--- config.mk ---
export PLATFORM = ihp-sg13g2
export DESIGN_NAME = sketch_counter_dump
export DESIGN_NICKNAME = d
export VERILOG_FILES = /design/src/rtl/sketch_counter_dump.sv
export SDC_FILE = /design/constraint.sdc
export NUM_CORES = 2
export LEC_CHECK = 0
export ABC_AREA = 1
export ABC_CLOCK_PERIOD_IN_PS = 23000
export BUFFER_PORTS_ARGS = -buffer_cell sg13g2_buf_4
export CAP_MARGIN = 20
export CORE_ASPECT_RATIO = 2
export CORE_UTILIZATION = 50
export DETAILED_ROUTE_END_ITERATION = 7
export GPL_TIMING_DRIVEN = 0
export PLACE_DENSITY = 0.65
export SKIP_CTS_REPAIR_TIMING = 1
export SYNTH_ARGS = -nofsm -noshare
export SYNTH_HDL_FRONTEND = slang
export SYNTH_SLANG_ARGS = --single-unit
--- constraint.sdc ---
create_clock -name SYS_CLK -period 23 [get_ports SYS_CLK]
set_input_delay 2.3 -clock SYS_CLK [delete_from_list [all_inputs] [get_ports SYS_CLK]]
set_output_delay 2.3 -clock SYS_CLK [all_outputs]
set_load 0.1 [all_outputs]
--- src/rtl/sketch_counter_dump.sv ---
// Sketch counter bank: saturating per-counter accumulation, with a slice-major
// clear-on-read dump streamed one registered word per cycle.
module sketch_counter_dump #(
  parameter int NUM_COUNTER = 10,
  parameter int NUM_SLICE   = 3,
  parameter int INC_WIDTH   = 16
) (
  input  logic                 SYS_CLK,
  input  logic                 RESET,
  input  logic                 Upd_valid,
  input  logic [7:0]           Upd_slice,
  input  logic [15:0]          Upd_index,
  input  logic [INC_WIDTH-1:0] Upd_inc,
  output logic                 Upd_ready,
  input  logic                 Dump_req,
  output logic [31:0]          Counter,
  output logic                 Counter_valid,
  output logic                 Slice_last,
  output logic                 Dump_done,
  output logic                 Upd_err
);

  localparam int DATA_W = 32;
  localparam int TOTAL  = NUM_SLICE * NUM_COUNTER;
  localparam int IDX_W  = (TOTAL > 1) ? $clog2(TOTAL) : 1;
  localparam int POS_W  = (NUM_COUNTER > 1) ? $clog2(NUM_COUNTER) : 1;
  localparam logic [IDX_W-1:0] LAST_IDX = IDX_W'(TOTAL - 1);
  localparam logic [POS_W-1:0] LAST_POS = POS_W'(NUM_COUNTER - 1);

  typedef enum logic {IDLE, DUMP} state_t;

  state_t              state_q, state_d;
  logic                armed_q, armed_d;
  logic [IDX_W-1:0]    idx_q, idx_d;
  logic [POS_W-1:0]    pos_q, pos_d;
  logic [DATA_W-1:0]   cnt_q [TOTAL];
  logic [DATA_W-1:0]   cnt_d [TOTAL];
  logic [DATA_W-1:0]   counter_q, counter_d;
  logic                valid_q, valid_d;
  logic                slice_last_q, slice_last_d;
  logic                done_q, done_d;
  logic                err_q, err_d;

  logic                accept;
  logic                in_range;
  logic                loading;
  logic [IDX_W-1:0]    rd_idx;
  logic [POS_W-1:0]    rd_pos;

  function automatic logic [DATA_W-1:0] sat_add(input logic [DATA_W-1:0]    a,
                                                input logic [INC_WIDTH-1:0] b);
    logic [DATA_W:0] sum;
    sum = {1'b0, a} + (DATA_W + 1)'(b);
    return sum[DATA_W] ? {DATA_W{1'b1}} : sum[DATA_W-1:0];
  endfunction

  // Ready only once out of reset (armed) and not streaming.
  assign Upd_ready = (state_q == IDLE) && armed_q;
  assign accept    = Upd_valid && Upd_ready;
  assign in_range  = (32'(Upd_slice) < NUM_SLICE) && (32'(Upd_index) < NUM_COUNTER);
  assign loading   = (state_q == DUMP) || Dump_req;
  assign rd_idx    = (state_q == IDLE) ? '0 : idx_q;
  assign rd_pos    = (state_q == IDLE) ? '0 : pos_q;

  always_comb begin
    state_d      = state_q;
    armed_d      = 1'b1;
    idx_d        = idx_q;
    pos_d        = pos_q;
    counter_d    = '0;
    valid_d      = 1'b0;
    slice_last_d = 1'b0;
    done_d       = 1'b0;
    err_d        = accept && !in_range;

    for (int s = 0; s < NUM_SLICE; s++) begin
      for (int c = 0; c < NUM_COUNTER; c++) begin
        cnt_d[s*NUM_COUNTER + c] = cnt_q[s*NUM_COUNTER + c];
        if (accept && in_range && (Upd_slice == 8'(s)) && (Upd_index == 16'(c)))
          cnt_d[s*NUM_COUNTER + c] = sat_add(cnt_q[s*NUM_COUNTER + c], Upd_inc);
      end
    end

    // The word read sees any same-cycle update, then the counter is cleared.
    if (loading) begin
      for (int k = 0; k < TOTAL; k++) begin
        if (IDX_W'(k) == rd_idx) begin
          counter_d = cnt_d[k];
          cnt_d[k]  = '0;
        end
      end
      valid_d      = 1'b1;
      slice_last_d = (rd_pos == LAST_POS);
      done_d       = (rd_idx == LAST_IDX);
      pos_d        = (rd_pos == LAST_POS) ? '0 : rd_pos + POS_W'(1);
      if (rd_idx == LAST_IDX) begin
        idx_d   = '0;
        state_d = IDLE;
      end else begin
        idx_d   = rd_idx + IDX_W'(1);
        state_d = DUMP;
      end
    end
  end

  always_ff @(posedge SYS_CLK or posedge RESET) begin
    if (RESET) begin
      state_q      <= IDLE;
      armed_q      <= 1'b0;
      idx_q        <= '0;
      pos_q        <= '0;
      counter_q    <= '0;
      valid_q      <= 1'b0;
      slice_last_q <= 1'b0;
      done_q       <= 1'b0;
      err_q        <= 1'b0;
      for (int k = 0; k < TOTAL; k++) cnt_q[k] <= '0;
    end else begin
      state_q      <= state_d;
      armed_q      <= armed_d;
      idx_q        <= idx_d;
      pos_q        <= pos_d;
      counter_q    <= counter_d;
      valid_q      <= valid_d;
      slice_last_q <= slice_last_d;
      done_q       <= done_d;
      err_q        <= err_d;
      for (int k = 0; k < TOTAL; k++) cnt_q[k] <= cnt_d[k];
    end
  end

  assign Counter       = counter_q;
  assign Counter_valid = valid_q;
  assign Slice_last    = slice_last_q;
  assign Dump_done     = done_q;
  assign Upd_err       = err_q;

endmodule

--- ihp-sg13g2_excerpts/config.mk ---
# From ihp-sg13g2/config.mk (excerpt)
# A value set with ?= is a default, which the design's own settings replace.
export DONT_USE_CELLS += \
sg13g2_lgcp_1 \
sg13g2_sighold \
sg13g2_slgcp_1 \
sg13g2_dfrbp_2
export CORE_MARGIN ?= 17.5
export PLACE_DENSITY ?= 0.65
export MIN_ROUTING_LAYER    ?= Metal2
export MAX_ROUTING_LAYER    ?= Metal5
--- ihp-sg13g2_excerpts/tech.lef ---
# From ihp-sg13g2/lef/sg13g2_tech.lef (excerpt)
LAYER Metal1
  TYPE ROUTING ;
  DIRECTION HORIZONTAL ;
  PITCH 0.42 ;
  WIDTH 0.16 ;
END Metal1
LAYER Metal2
  TYPE ROUTING ;
  DIRECTION VERTICAL ;
  PITCH 0.48 ;
  WIDTH 0.20 ;
END Metal2
LAYER Metal3
  TYPE ROUTING ;
  DIRECTION HORIZONTAL ;
  PITCH 0.42 ;
  WIDTH 0.20 ;
END Metal3
LAYER Metal4
  TYPE ROUTING ;
  DIRECTION VERTICAL ;
  PITCH 0.48 ;
  WIDTH 0.20 ;
END Metal4
LAYER Metal5
  TYPE ROUTING ;
  DIRECTION HORIZONTAL ;
  PITCH 0.42 ;
  WIDTH 0.20 ;
END Metal5
# From ihp-sg13g2/lef/sg13g2_stdcell.lef (excerpt)
SITE CoreSite
  CLASS CORE ;
  SIZE 0.48 BY 3.78 ;
END CoreSite
--- ihp-sg13g2_excerpts/setRC.tcl ---
# From ihp-sg13g2/setRC.tcl (excerpt)
# Resistance in kohm and capacitance in pF, per um of wire. Final timing uses extracted values instead.
set_layer_rc -layer Metal2 -resistance 2.53519E-03 -capacitance 1.69121E-04
set_layer_rc -layer Metal3 -resistance 1.54329E-03 -capacitance 1.82832E-04
set_layer_rc -layer Metal4 -resistance 6.31424E-04 -capacitance 1.66454E-04
set_layer_rc -layer Metal5 -resistance 6.84051E-04 -capacitance 8.57431E-05
set_wire_rc -signal -resistance 2.07259E-03 -capacitance 1.73072E-04
set_wire_rc -clock -resistance 2.48603E-03 -capacitance 1.44812E-04
--- ihp-sg13g2_excerpts/cells.lib ---
/* Excerpt of the cell library that the flow read, with its values unchanged. It holds, for a
   selection of cell families, the type with the most total area after synthesis. Some cells of the
   worst setup path after synthesis are included. Some of that path's arcs have their delay table,
   with only the index points near the path's slews and loads. The other tables are samples, cut to
   their first index points. Other cells, attributes and tables are omitted. */
/* ihp-sg13g2/lib/sg13g2_stdcell_typ_1p20V_25C.lib */
library (sg13g2_stdcell_typ_1p20V_25C) {
  delay_model : table_lookup;
  capacitive_load_unit (1,pf);
  leakage_power_unit : "1pW";
  time_unit : "1ns";
  voltage_unit : "1V";
  input_threshold_pct_fall : 50;
  input_threshold_pct_rise : 50;
  nom_temperature : 25;
  nom_voltage : 1.2;
  output_threshold_pct_fall : 50;
  output_threshold_pct_rise : 50;
  slew_lower_threshold_pct_fall : 20;
  slew_lower_threshold_pct_rise : 20;
  slew_upper_threshold_pct_fall : 80;
  slew_upper_threshold_pct_rise : 80;
  operating_conditions (sg13g2_stdcell_typ_1p20V_25C) {
    process : 1;
    temperature : 25;
    voltage : 1.2;
  }
  power_lut_template (POWER_7x7ds1) {
    variable_1 : input_transition_time;
    variable_2 : total_output_net_capacitance;
  }
  lu_table_template (TIMING_DELAY_7x7ds1) {
    variable_1 : input_net_transition;
    variable_2 : total_output_net_capacitance;
  }
  power_lut_template (passive_POWER_7x1ds1) {
    variable_1 : input_transition_time;
  }
  cell (sg13g2_buf_16) {
    area : 45.36;
    pin (X) {
      direction : "output";
      function : "A";
      max_capacitance : 4.8;
      timing () {
        related_pin : "A";
        timing_sense : positive_unate;
        timing_type : combinational;
        cell_rise (TIMING_DELAY_7x7ds1) {
          index_1 ("0.0186, 0.0966");
          index_2 ("0.001, 0.3744");
          values ( \
            "0.0559696, 0.129942", \
            "0.09361, 0.168776" \
          );
        }
      }
    }
    pin (A) {
      direction : "input";
      capacitance : 0.0170499;
    }
  }
  cell (sg13g2_dfrbpq_1) {
    area : 48.9888;
    cell_leakage_power : 510.516;
    pin (Q) {
      direction : "output";
      function : "IQ";
      max_capacitance : 0.3;
    }
    pin (CLK) {
      direction : "input";
      capacitance : 0.00276968;
      internal_power () {
        rise_power (passive_POWER_7x1ds1) {
          index_1 ("0.0186, 0.0966");
          values ( \
            "0.0110468, 0.0106605" \
          );
        }
      }
    }
    pin (D) {
      direction : "input";
      capacitance : 0.00141962;
    }
    pin (RESET_B) {
      direction : "input";
      capacitance : 0.00508666;
    }
    ff (IQ,IQN) {
      clear : "RESET_B'";
      clocked_on : "CLK";
      next_state : "D";
    }
  }
  cell (sg13g2_nand2_1) {
    area : 7.2576;
    cell_leakage_power : 81.2456;
    pin (Y) {
      direction : "output";
      function : "!(A*B)";
      max_capacitance : 0.3;
      internal_power () {
        related_pin : "B";
        rise_power (POWER_7x7ds1) {
          index_1 ("0.0186, 0.0966");
          index_2 ("0.001, 0.0234, 0.039");
          values ( \
            "0.00191815, 0.00206323, 0.00203896", \
            "0.00176814, 0.00192937, 0.00193448" \
          );
        }
      }
    }
    pin (A) {
      direction : "input";
      capacitance : 0.00288593;
    }
    pin (B) {
      direction : "input";
      capacitance : 0.00297812;
    }
  }
  cell (sg13g2_nand2b_2) {
    area : 14.5152;
    pin (Y) {
      direction : "output";
      function : "!(!A_N*B)";
      max_capacitance : 0.6;
      timing () {
        related_pin : "B";
        timing_sense : negative_unate;
        timing_type : combinational;
        cell_rise (TIMING_DELAY_7x7ds1) {
          index_1 ("0.0186, 0.0966, 0.174");
          index_2 ("0.001, 0.0468");
          values ( \
            "0.0202435, 0.0865096", \
            "0.0386663, 0.129232", \
            "0.0476274, 0.162803" \
          );
        }
      }
    }
    pin (A_N) {
      direction : "input";
      capacitance : 0.00219968;
    }
    pin (B) {
      direction : "input";
      capacitance : 0.00561566;
    }
  }
  cell (sg13g2_nand3_1) {
    area : 9.072;
    pin (Y) {
      direction : "output";
      function : "!(A*B*C)";
      max_capacitance : 0.3;
      timing () {
        related_pin : "A";
        timing_sense : negative_unate;
        timing_type : combinational;
        cell_fall (TIMING_DELAY_7x7ds1) {
          index_1 ("0.0186, 0.0966, 0.174");
          index_2 ("0.001, 0.0234");
          values ( \
            "0.0439296, 0.180243", \
            "0.0694206, 0.217081", \
            "0.0856332, 0.252329" \
          );
        }
      }
    }
    pin (A) {
      direction : "input";
      capacitance : 0.00287977;
    }
    pin (B) {
      direction : "input";
      capacitance : 0.00300949;
    }
    pin (C) {
      direction : "input";
      capacitance : 0.00297917;
    }
  }
  cell (sg13g2_nor2_1) {
    area : 7.2576;
    cell_leakage_power : 82.9235;
    pin (Y) {
      direction : "output";
      function : "!(A+B)";
      max_capacitance : 0.3;
    }
    pin (A) {
      direction : "input";
      capacitance : 0.00304068;
    }
    pin (B) {
      direction : "input";
      capacitance : 0.00291906;
    }
  }
  cell (sg13g2_nor2_2) {
    area : 10.8864;
    pin (Y) {
      direction : "output";
      function : "!(A+B)";
      max_capacitance : 0.3;
      timing () {
        related_pin : "B";
        timing_sense : negative_unate;
        timing_type : combinational;
        cell_fall (TIMING_DELAY_7x7ds1) {
          index_1 ("0.0186, 0.0966");
          index_2 ("0.001, 0.0234");
          values ( \
            "0.0197571, 0.0476104", \
            "0.0386333, 0.0870498" \
          );
        }
      }
    }
    pin (A) {
      direction : "input";
      capacitance : 0.00580332;
    }
    pin (B) {
      direction : "input";
      capacitance : 0.00560432;
    }
  }
  cell (sg13g2_o21ai_1) {
    area : 9.072;
    pin (Y) {
      direction : "output";
      function : "!((A1+A2)*B1)";
      max_capacitance : 0.3;
      timing () {
        related_pin : "A2";
        timing_sense : negative_unate;
        timing_type : combinational;
        cell_rise (TIMING_DELAY_7x7ds1) {
          index_1 ("0.0186, 0.0966, 0.174");
          index_2 ("0.001, 0.0234");
          values ( \
            "0.0584838, 0.216364", \
            "0.0878974, 0.251992", \
            "0.108542, 0.286795" \
          );
        }
      }
    }
    pin (A1) {
      direction : "input";
      capacitance : 0.00337155;
    }
    pin (A2) {
      direction : "input";
      capacitance : 0.0033406;
    }
    pin (B1) {
      direction : "input";
      capacitance : 0.00320963;
    }
  }
}
# --- Yosys cells after proc, flatten, opt, wreduce, memory -nomap -nowiden ---
# Index checks and enable logic that the tools add are counted.
classes:
  order_cmp: 2
  n_bitwise: 1
  reduce_logical: 43
  muxes: 130
  n_eq_ne: 42
  add_sub_neg: 32
ops:
  columns: ["operator", "n"]
  rows:
  - ["$mux 32", 121]
  - ["$add 32x16->33", 30]
  - ["$mux 960", 1]
  - ["$eq 5x5->1 const A", 14]
  - ["$eq 16x3->1 const B", 4]
  - ["$eq 4x5->1 const A", 8]
  - ["$logic_and 1x1->1", 38]
  - ["$eq 16x2->1 const B", 2]
  - ["$eq 16x4->1 const B", 2]
  - ["$eq 3x5->1 const A", 4]
  - ["$eq 16x1->1 const B", 1]
  - ["$logic_not 16->1", 1]
  - ["$lt 16x4->1 const B", 1]
  - ["$eq 2x5->1 const A", 2]
  - ["$mux 5", 2]
  - ["$eq 8x1->1 const B", 1]
  - ["$eq 8x2->1 const B", 1]
  - ["$logic_not 8->1", 1]
  - ["$lt 8x2->1 const B", 1]
  - ["$mux 4", 2]
  - ["$add 5x1->5 const B", 1]
  - ["$eq 1x5->1 const A", 1]
  - ["$eq 5x5->1 const B", 1]
  - ["$logic_not 5->1", 1]
  - ["other kinds (6)", 9]
word_totals:
  output_inout_bits: 37
  elab_cells: 289
  reg_bits: 1007
  inputBits: 44

# --- Logic depth before layout (Yosys ltp) ---
depth:
  depth_word: 38
  ltp_mapped: 35
  mapped_depth_nobuf: 32

# --- Worst setup path before layout ---
# OpenSTA, ideal clock, no wires.
synth_path:
  path_type: "in2reg"
  startpoint: "input Upd_inc[1]"
  endpoint: "register counter_q[30], in the netlist Counter[30]"
  setup_ps: 124
  path_slack_ps: 18374
  arrival_time_ps: 4501
  path_buffers: 6
  stages: 33
  required_time_ps: 22876
  cell_sequence: "buf_16 > buf_16 > buf_16 > buf_16 > nor2_2 > o21ai_1 > nand2_2 > nand2b_2 > nand3_1 > nand2b_2 > nand3_1 > nand3_1 > nand3_1 > nand2b_2 > nand3_1 > nand2b_2 > nand3_1 > o21ai_1 > buf_4 > nand2_2 > buf_4 > nor2_2 > nand2_2 > nand2_1 > nand3_1 > nand2_1 > nand2_1 > nor2_1 > nand2_1 > nor2_2 > nand3_1 > nor2_2 > nor2_2"
synth_via:
  elab_chain_len: 34
  word_cells_on_any_way: 121
  classes_between: "30 x add/sub; 91 x mux"
synth_lines:
  columns: ["element", "line", "text"]
  rows:
  - ["start, declared", "13", "input logic [INC_WIDTH-1:0] Upd_inc,"]
  - ["$add 32x16->33", "53", "sum = {1'b0, a} + (DATA_W + 1)'(b);"]
  - ["$mux 32", "54", "return sum[DATA_W] ? {DATA_W{1'b1}} : sum[DATA_W-1:0];"]
  - ["$mux 32", "79", "if (accept && in_range && (Upd_slice == 8'(s)) && (Upd_index == 16'(c)))"]
  - ["$mux 32 (29 in series)", "87", "if (IDX_W'(k) == rd_idx) begin"]
  - ["$mux 32 *", "87", null]
  - ["$mux 32 *", "85", "if (loading) begin"]
  - ["via counter_d[30]", "38", "logic [DATA_W-1:0] counter_q, counter_d;"]
  - ["end signal, assigned", "123", "counter_q <= counter_d;"]
  - ["end, declared", "38", null]
# Mark *: on every way through the listed nets, which the timed path passes. The rest lies on a longest branch.
# A chain may end at the register's enable or synchronous reset.

# --- Worst setup path in the final report ---
layout_path:
  startpoint: "input Upd_inc[7]"
  endpoint: "register counter_q[4], in the netlist Counter[4]"
# The elaborated chain is that of the path after synthesis.

# --- Cells and area after synthesis, for the excerpt's cell types ---
synth_cell_usage:
  columns: ["cell_type", "n", "area_um2"]
  rows:
  - ["dfrbpq_1", 1007, 49331.7]
  - ["nand2_1", 2649, 19225.4]
  - ["nor2_1", 1546, 11220.2]
  - ["nand3_1", 676, 6132.7]
  - ["o21ai_1", 602, 5461.3]
  - ["buf_16", 26, 1179.4]
  - ["nand2b_2", 59, 856.4]
  - ["nor2_2", 57, 620.5]
  - ["types not in the excerpt (34)", 5729, 51826.0]
  - ["all cells", 12351, 145853.6]

# --- Worst setup path after synthesis, arc by arc ---
# OpenSTA, ideal clock, no wires.
synth_launch:
  path_type: "in2reg"
  input_arrival_ns: 2.3000
synth_arcs:
  columns: ["cell_type", "pins", "edges", "in_slew_ns", "fanout", "load_cap_pF", "cell_delay_ns"]
  rows:
  - ["buf_16", "A->X", "rise->rise", 0.0000, 5, 0.0438, 0.0554]
  - ["buf_16", "A->X", "rise->rise", 0.0240, 10, 0.0440, 0.0671]
  - ["buf_16", "A->X", "rise->rise", 0.0251, 10, 0.0468, 0.0682]
  - ["buf_16", "A->X", "rise->rise", 0.0259, 10, 0.0406, 0.0673]
  - ["nor2_2", "A->Y", "rise->fall", 0.0244, 2, 0.0060, 0.0318]
  - ["o21ai_1", "A2->Y", "fall->rise", 0.0239, 3, 0.0138, 0.1511]
  - ["nand2_2", "A->Y", "rise->fall", 0.1719, 1, 0.0055, 0.0744]
  - ["nand2b_2", "B->Y", "fall->rise", 0.0546, 2, 0.0058, 0.0369]
  - ["nand3_1", "A->Y", "rise->fall", 0.0304, 1, 0.0055, 0.0757]
  - ["nand2b_2", "B->Y", "fall->rise", 0.0740, 2, 0.0058, 0.0422]
  - ["nand3_1", "A->Y", "rise->fall", 0.0329, 2, 0.0057, 0.0776]
  - ["nand3_1", "A->Y", "fall->rise", 0.0732, 2, 0.0059, 0.0591]
  - ["[9 not listed]", null, null, null, null, null, null]
  - ["nor2_2", "B->Y", "fall->rise", 0.0298, 4, 0.0147, 0.0770]
  - ["nand2_2", "A->Y", "rise->fall", 0.0818, 1, 0.0028, 0.0494]
  - ["nand2_1", "A->Y", "fall->rise", 0.0412, 1, 0.0031, 0.0354]
  - ["nand3_1", "B->Y", "rise->fall", 0.0310, 2, 0.0054, 0.0842]
  - ["nand2_1", "A->Y", "fall->rise", 0.0718, 1, 0.0031, 0.0444]
  - ["nand2_1", "B->Y", "rise->fall", 0.0340, 1, 0.0031, 0.0487]
  - ["nor2_1", "A->Y", "fall->rise", 0.0343, 1, 0.0031, 0.0591]
  - ["nand2_1", "B->Y", "rise->fall", 0.0475, 1, 0.0055, 0.0636]
  - ["nor2_2", "B->Y", "fall->rise", 0.0535, 1, 0.0031, 0.0472]
  - ["nand3_1", "B->Y", "rise->fall", 0.0378, 1, 0.0055, 0.0870]
  - ["nor2_2", "B->Y", "fall->rise", 0.0740, 1, 0.0058, 0.0621]
  - ["nor2_2", "B->Y", "rise->fall", 0.0517, 1, 0.0014, 0.0285]
synth_capture:
  arrival_time_ns: 4.5012
  required_time_ns: 22.8755
  path_slack_ns: 18.3744

==> impl_results.md <==
- Setup TNS: 0 ps
- Layout net count: 13231
- CTS tree: built
- Buf+Inv Stages, Crit Path: 14
- Distinct cells, synth: 42
- # DRC: 0
- Fmax: 107 MHz
- Number of max-cap violations: 0
- Placed Area: 151000 µm²
- Area contributors post-synth: dfrbpq_1, nand2_1, nor2_1
- CP max stage delay: 740 ps
- Max-fanout violation count: 2
- Multi-input gate area: 80600 µm²
- DPL Wire Length: 551 mm
- Layout cell share with drive strength beyond 1: 7.31%
- Overall Global Routing Usage: 24.4%
- Crit path DAT: 9590 ps
- Final core utilization: 54.8%
- First-pass GRT wire length: 840 mm
- Min setup slack post-route: 13680 ps
- Setup crit end kind: flop
- Port bufs: 59
- Core Area: 290000 µm²
- Endpoints failing setup: 0
- Clock Skew: 19.4 ps
- HP Class: reg -> reg
- Root Driver: buf_16
- Power Density: 35.8 nW/µm²
- Synthesized Nets: 12395
- Die height: 799 µm
- Routed vias/inst: 7.32
- Worst Hold Path EP: pos_q[1]
- Worst slew pin tran: 1470 ps
- Share of the synthesized area in the top cell type: 33.8%
- Hold-critical path depth: 2
- Worst hold start: pos_q[1]
- Sequential share of power: 47.8%
- Largest net degree at the start of global routing: 9
- Tmin final: 9320 ps
- Initial core utilization: 50.3%
- Fin area: 159000 µm²
- Most frequent cells in the layout: nand2_1, nor2_1, inv_1
- Leakage: 8.92 µW
- Grt total ovfl: 0
- Std cell rows: 201
- NetSw: 1600 µW
- RSZ-0062 raised after global routing: false
- Worst reg2reg endpoint: Counter[5]
- Top delay family on crit path: buffers and inverters
- Die span in x: 417 µm
- Failing checks: max-fanout violations
- FF-to-FF path depth: 20
- Via count: 96655
- Tap cells: 0
- Register area: 49300 µm²
- Routability cong.: 0.715
- Setup WS pre-CTS: 13630 ps
- DIE AREA: 333000 µm²
- Antenna violations before repair: 19
- WL/cell: 49.1 µm
- Post-Route WL: 648 mm
- Final Cycle Share: 40.5%
- Max Buffers Root-to-Sink: 4
- CP Launch Type: input pin
- Reg-to-Reg Start: state_q
- Vias in the first global route: 81587
- Post-Syn Instances: 12351
- Clock Pin Slew Worst Setup and Hold Paths: 30 ps
- WP data required: 23270 ps
- Fin. max-slew vios: 0
- IR drop worst, VDD: 0.00247 V
- Area grow syn2layout: 9.01%
- Syn Std Cell Area: 146000 µm²
- Avg Inst Size Synth: 11.8 µm²
- Routed Antenna Nets: 0
- Yosys top cell by area: dfrbpq_1
- Combinational share of power: 22.1%
- Setup CP Type: in -> reg
- Detailed Routing Iterations Pass 1: 6
- Final hold violations: 0
- Most common cell after layout, fill and taps aside: nand2_1
- Design Power: 5690 µW
- YS warnings: 1
- Number of synthesized register bits: 1007
- Outcome: complete, but fails checks
- Internal power: 4080 µW
- Initial drt markers: 13513
- Slew HR: 41.2%
- I/O pin count: 81
- Switching Fraction: 28.2%
- CTS buffer count: 167
- Crit path launch: Upd_inc[7]
- Most Frequent Cell on Critical Path: buf_1
- R2r setup slk: 17360 ps
- Crit Path Max Fanout: 9
- FILL cells: 17143
- CTS Sinks: 1007
- Clock share of power: 30.1%
- Crit-path slowest cell: inv_1
- H-tree depth: 5
- Sequential-to-total area share from yosys stat: 33.8%
- Most used DFF post-synth: dfrbpq_1
- Clk Latency, worst-skew pair: 420 ps
-- how the worst max path moves through the flow --
| stage | end | cells after the start |
|---|---|---|
| after floorplan | Counter[0] | 1 |
| after global placement | cnt_q[878] | 2 |
| after detailed placement | Counter[5] | 25 |
| after CTS | Counter[5] | 25 |
| after global routing | Counter[4] | 32 |
| final | Counter[4] | 32 |
-- per-layer routing --
layer | global-route usage (%) | wire, µm | vias to the layer above
Metal2 | 52.2 | 241000 | 45121
Metal4 | 20.9 | 190000 | 659
Metal3 | 28.6 | 212000 | 9384
Metal1 | - | - | 41491
Metal5 | 0.0185 | 4880 | -
-- final cells by class --
cell class	count	area share, %
diodes	15	0.0514
plain buffers	772	5.04
clock buffers	169	4.82
clock inverters	1	0.00342
inverters	1447	5.00
multi-input cells	9124	50.7
flip-flops and latches	1007	31.0
tie cells	1	0.00456
repair buffers	667	3.39
-- cell usage after synthesis, types with 94 or more instances --
cell,n
a21o_1,94
nand4_1,145
a22oi_1,111
nand3_1,676
xnor2_1,301
nand2_2,233
buf_2,136
nor2b_1,218
nand2b_1,427
buf_1,498
xor2_1,167
and2_1,309
nor2_1,1546
nand2_1,2649
inv_1,1415
dfrbpq_1,1007
nor4_1,104
nor3_1,289
o21ai_1,602
a21oi_1,912
-- worst register-to-register path: stages, from the launching register on --
cell and delay, ps:
dfrbpq_1 160, buf_1 120, nor2b_1 120, nand2_1 310
nor2_2 170, nand2_1 100, buf_2 190, buf_1 510
inv_1 440, nand2_1 450, nor2_1 130, buf_2 170
buf_4 140, buf_1 230, a22oi_1 150, nand2_1 80
nand2_1 130, nor4_1 850, nand2_1 520, nor3_1 340
a21oi_1 190
-- sequential cells by signal, indices dropped and copies added (netlist names) --
| name | flops |
|---|---|
| Dump_done | 1 |
| Counter_valid | 1 |
| armed_q | 1 |
| Slice_last | 1 |
| Counter | 32 |
| cnt_q | 960 |
| state_q | 1 |
| pos_q | 4 |
| Upd_err | 1 |
| idx_q | 5 |
-- power by group through the flow --
stage	sequential [µW]	clock, µW	combinational (µW)
3_5_place_dp	2740	0	1200
6_report	2720	1710	1260
5_1_grt	2730	1730	1330
3_3_place_gp	2940	0	1110
4_1_cts	2720	1670	1210
2_1_floorplan	2910	0	698
-- cells by family after synthesis --
kind of cell / Yosys count / share of synthesized area, %
AND/OR/NAND/NOR: 6909 / 39.2
buffers and inverters: 2219 / 10.9
AO/OA/AOI/OAI: 1747 / 11.3
flip-flops: 1007 / 33.8
XOR/XNOR: 468 / 4.66
other: 1 / 0.00498
-- stage by stage --
step           cells  hold WS (ps)
2_1_floorplan  12351           277
3_3_place_gp   12410           299
3_5_place_dp   13017           299
4_1_cts        13187           307
5_1_grt        13189           329
6_report       13203           309
(Power assumes the default switching activity.)
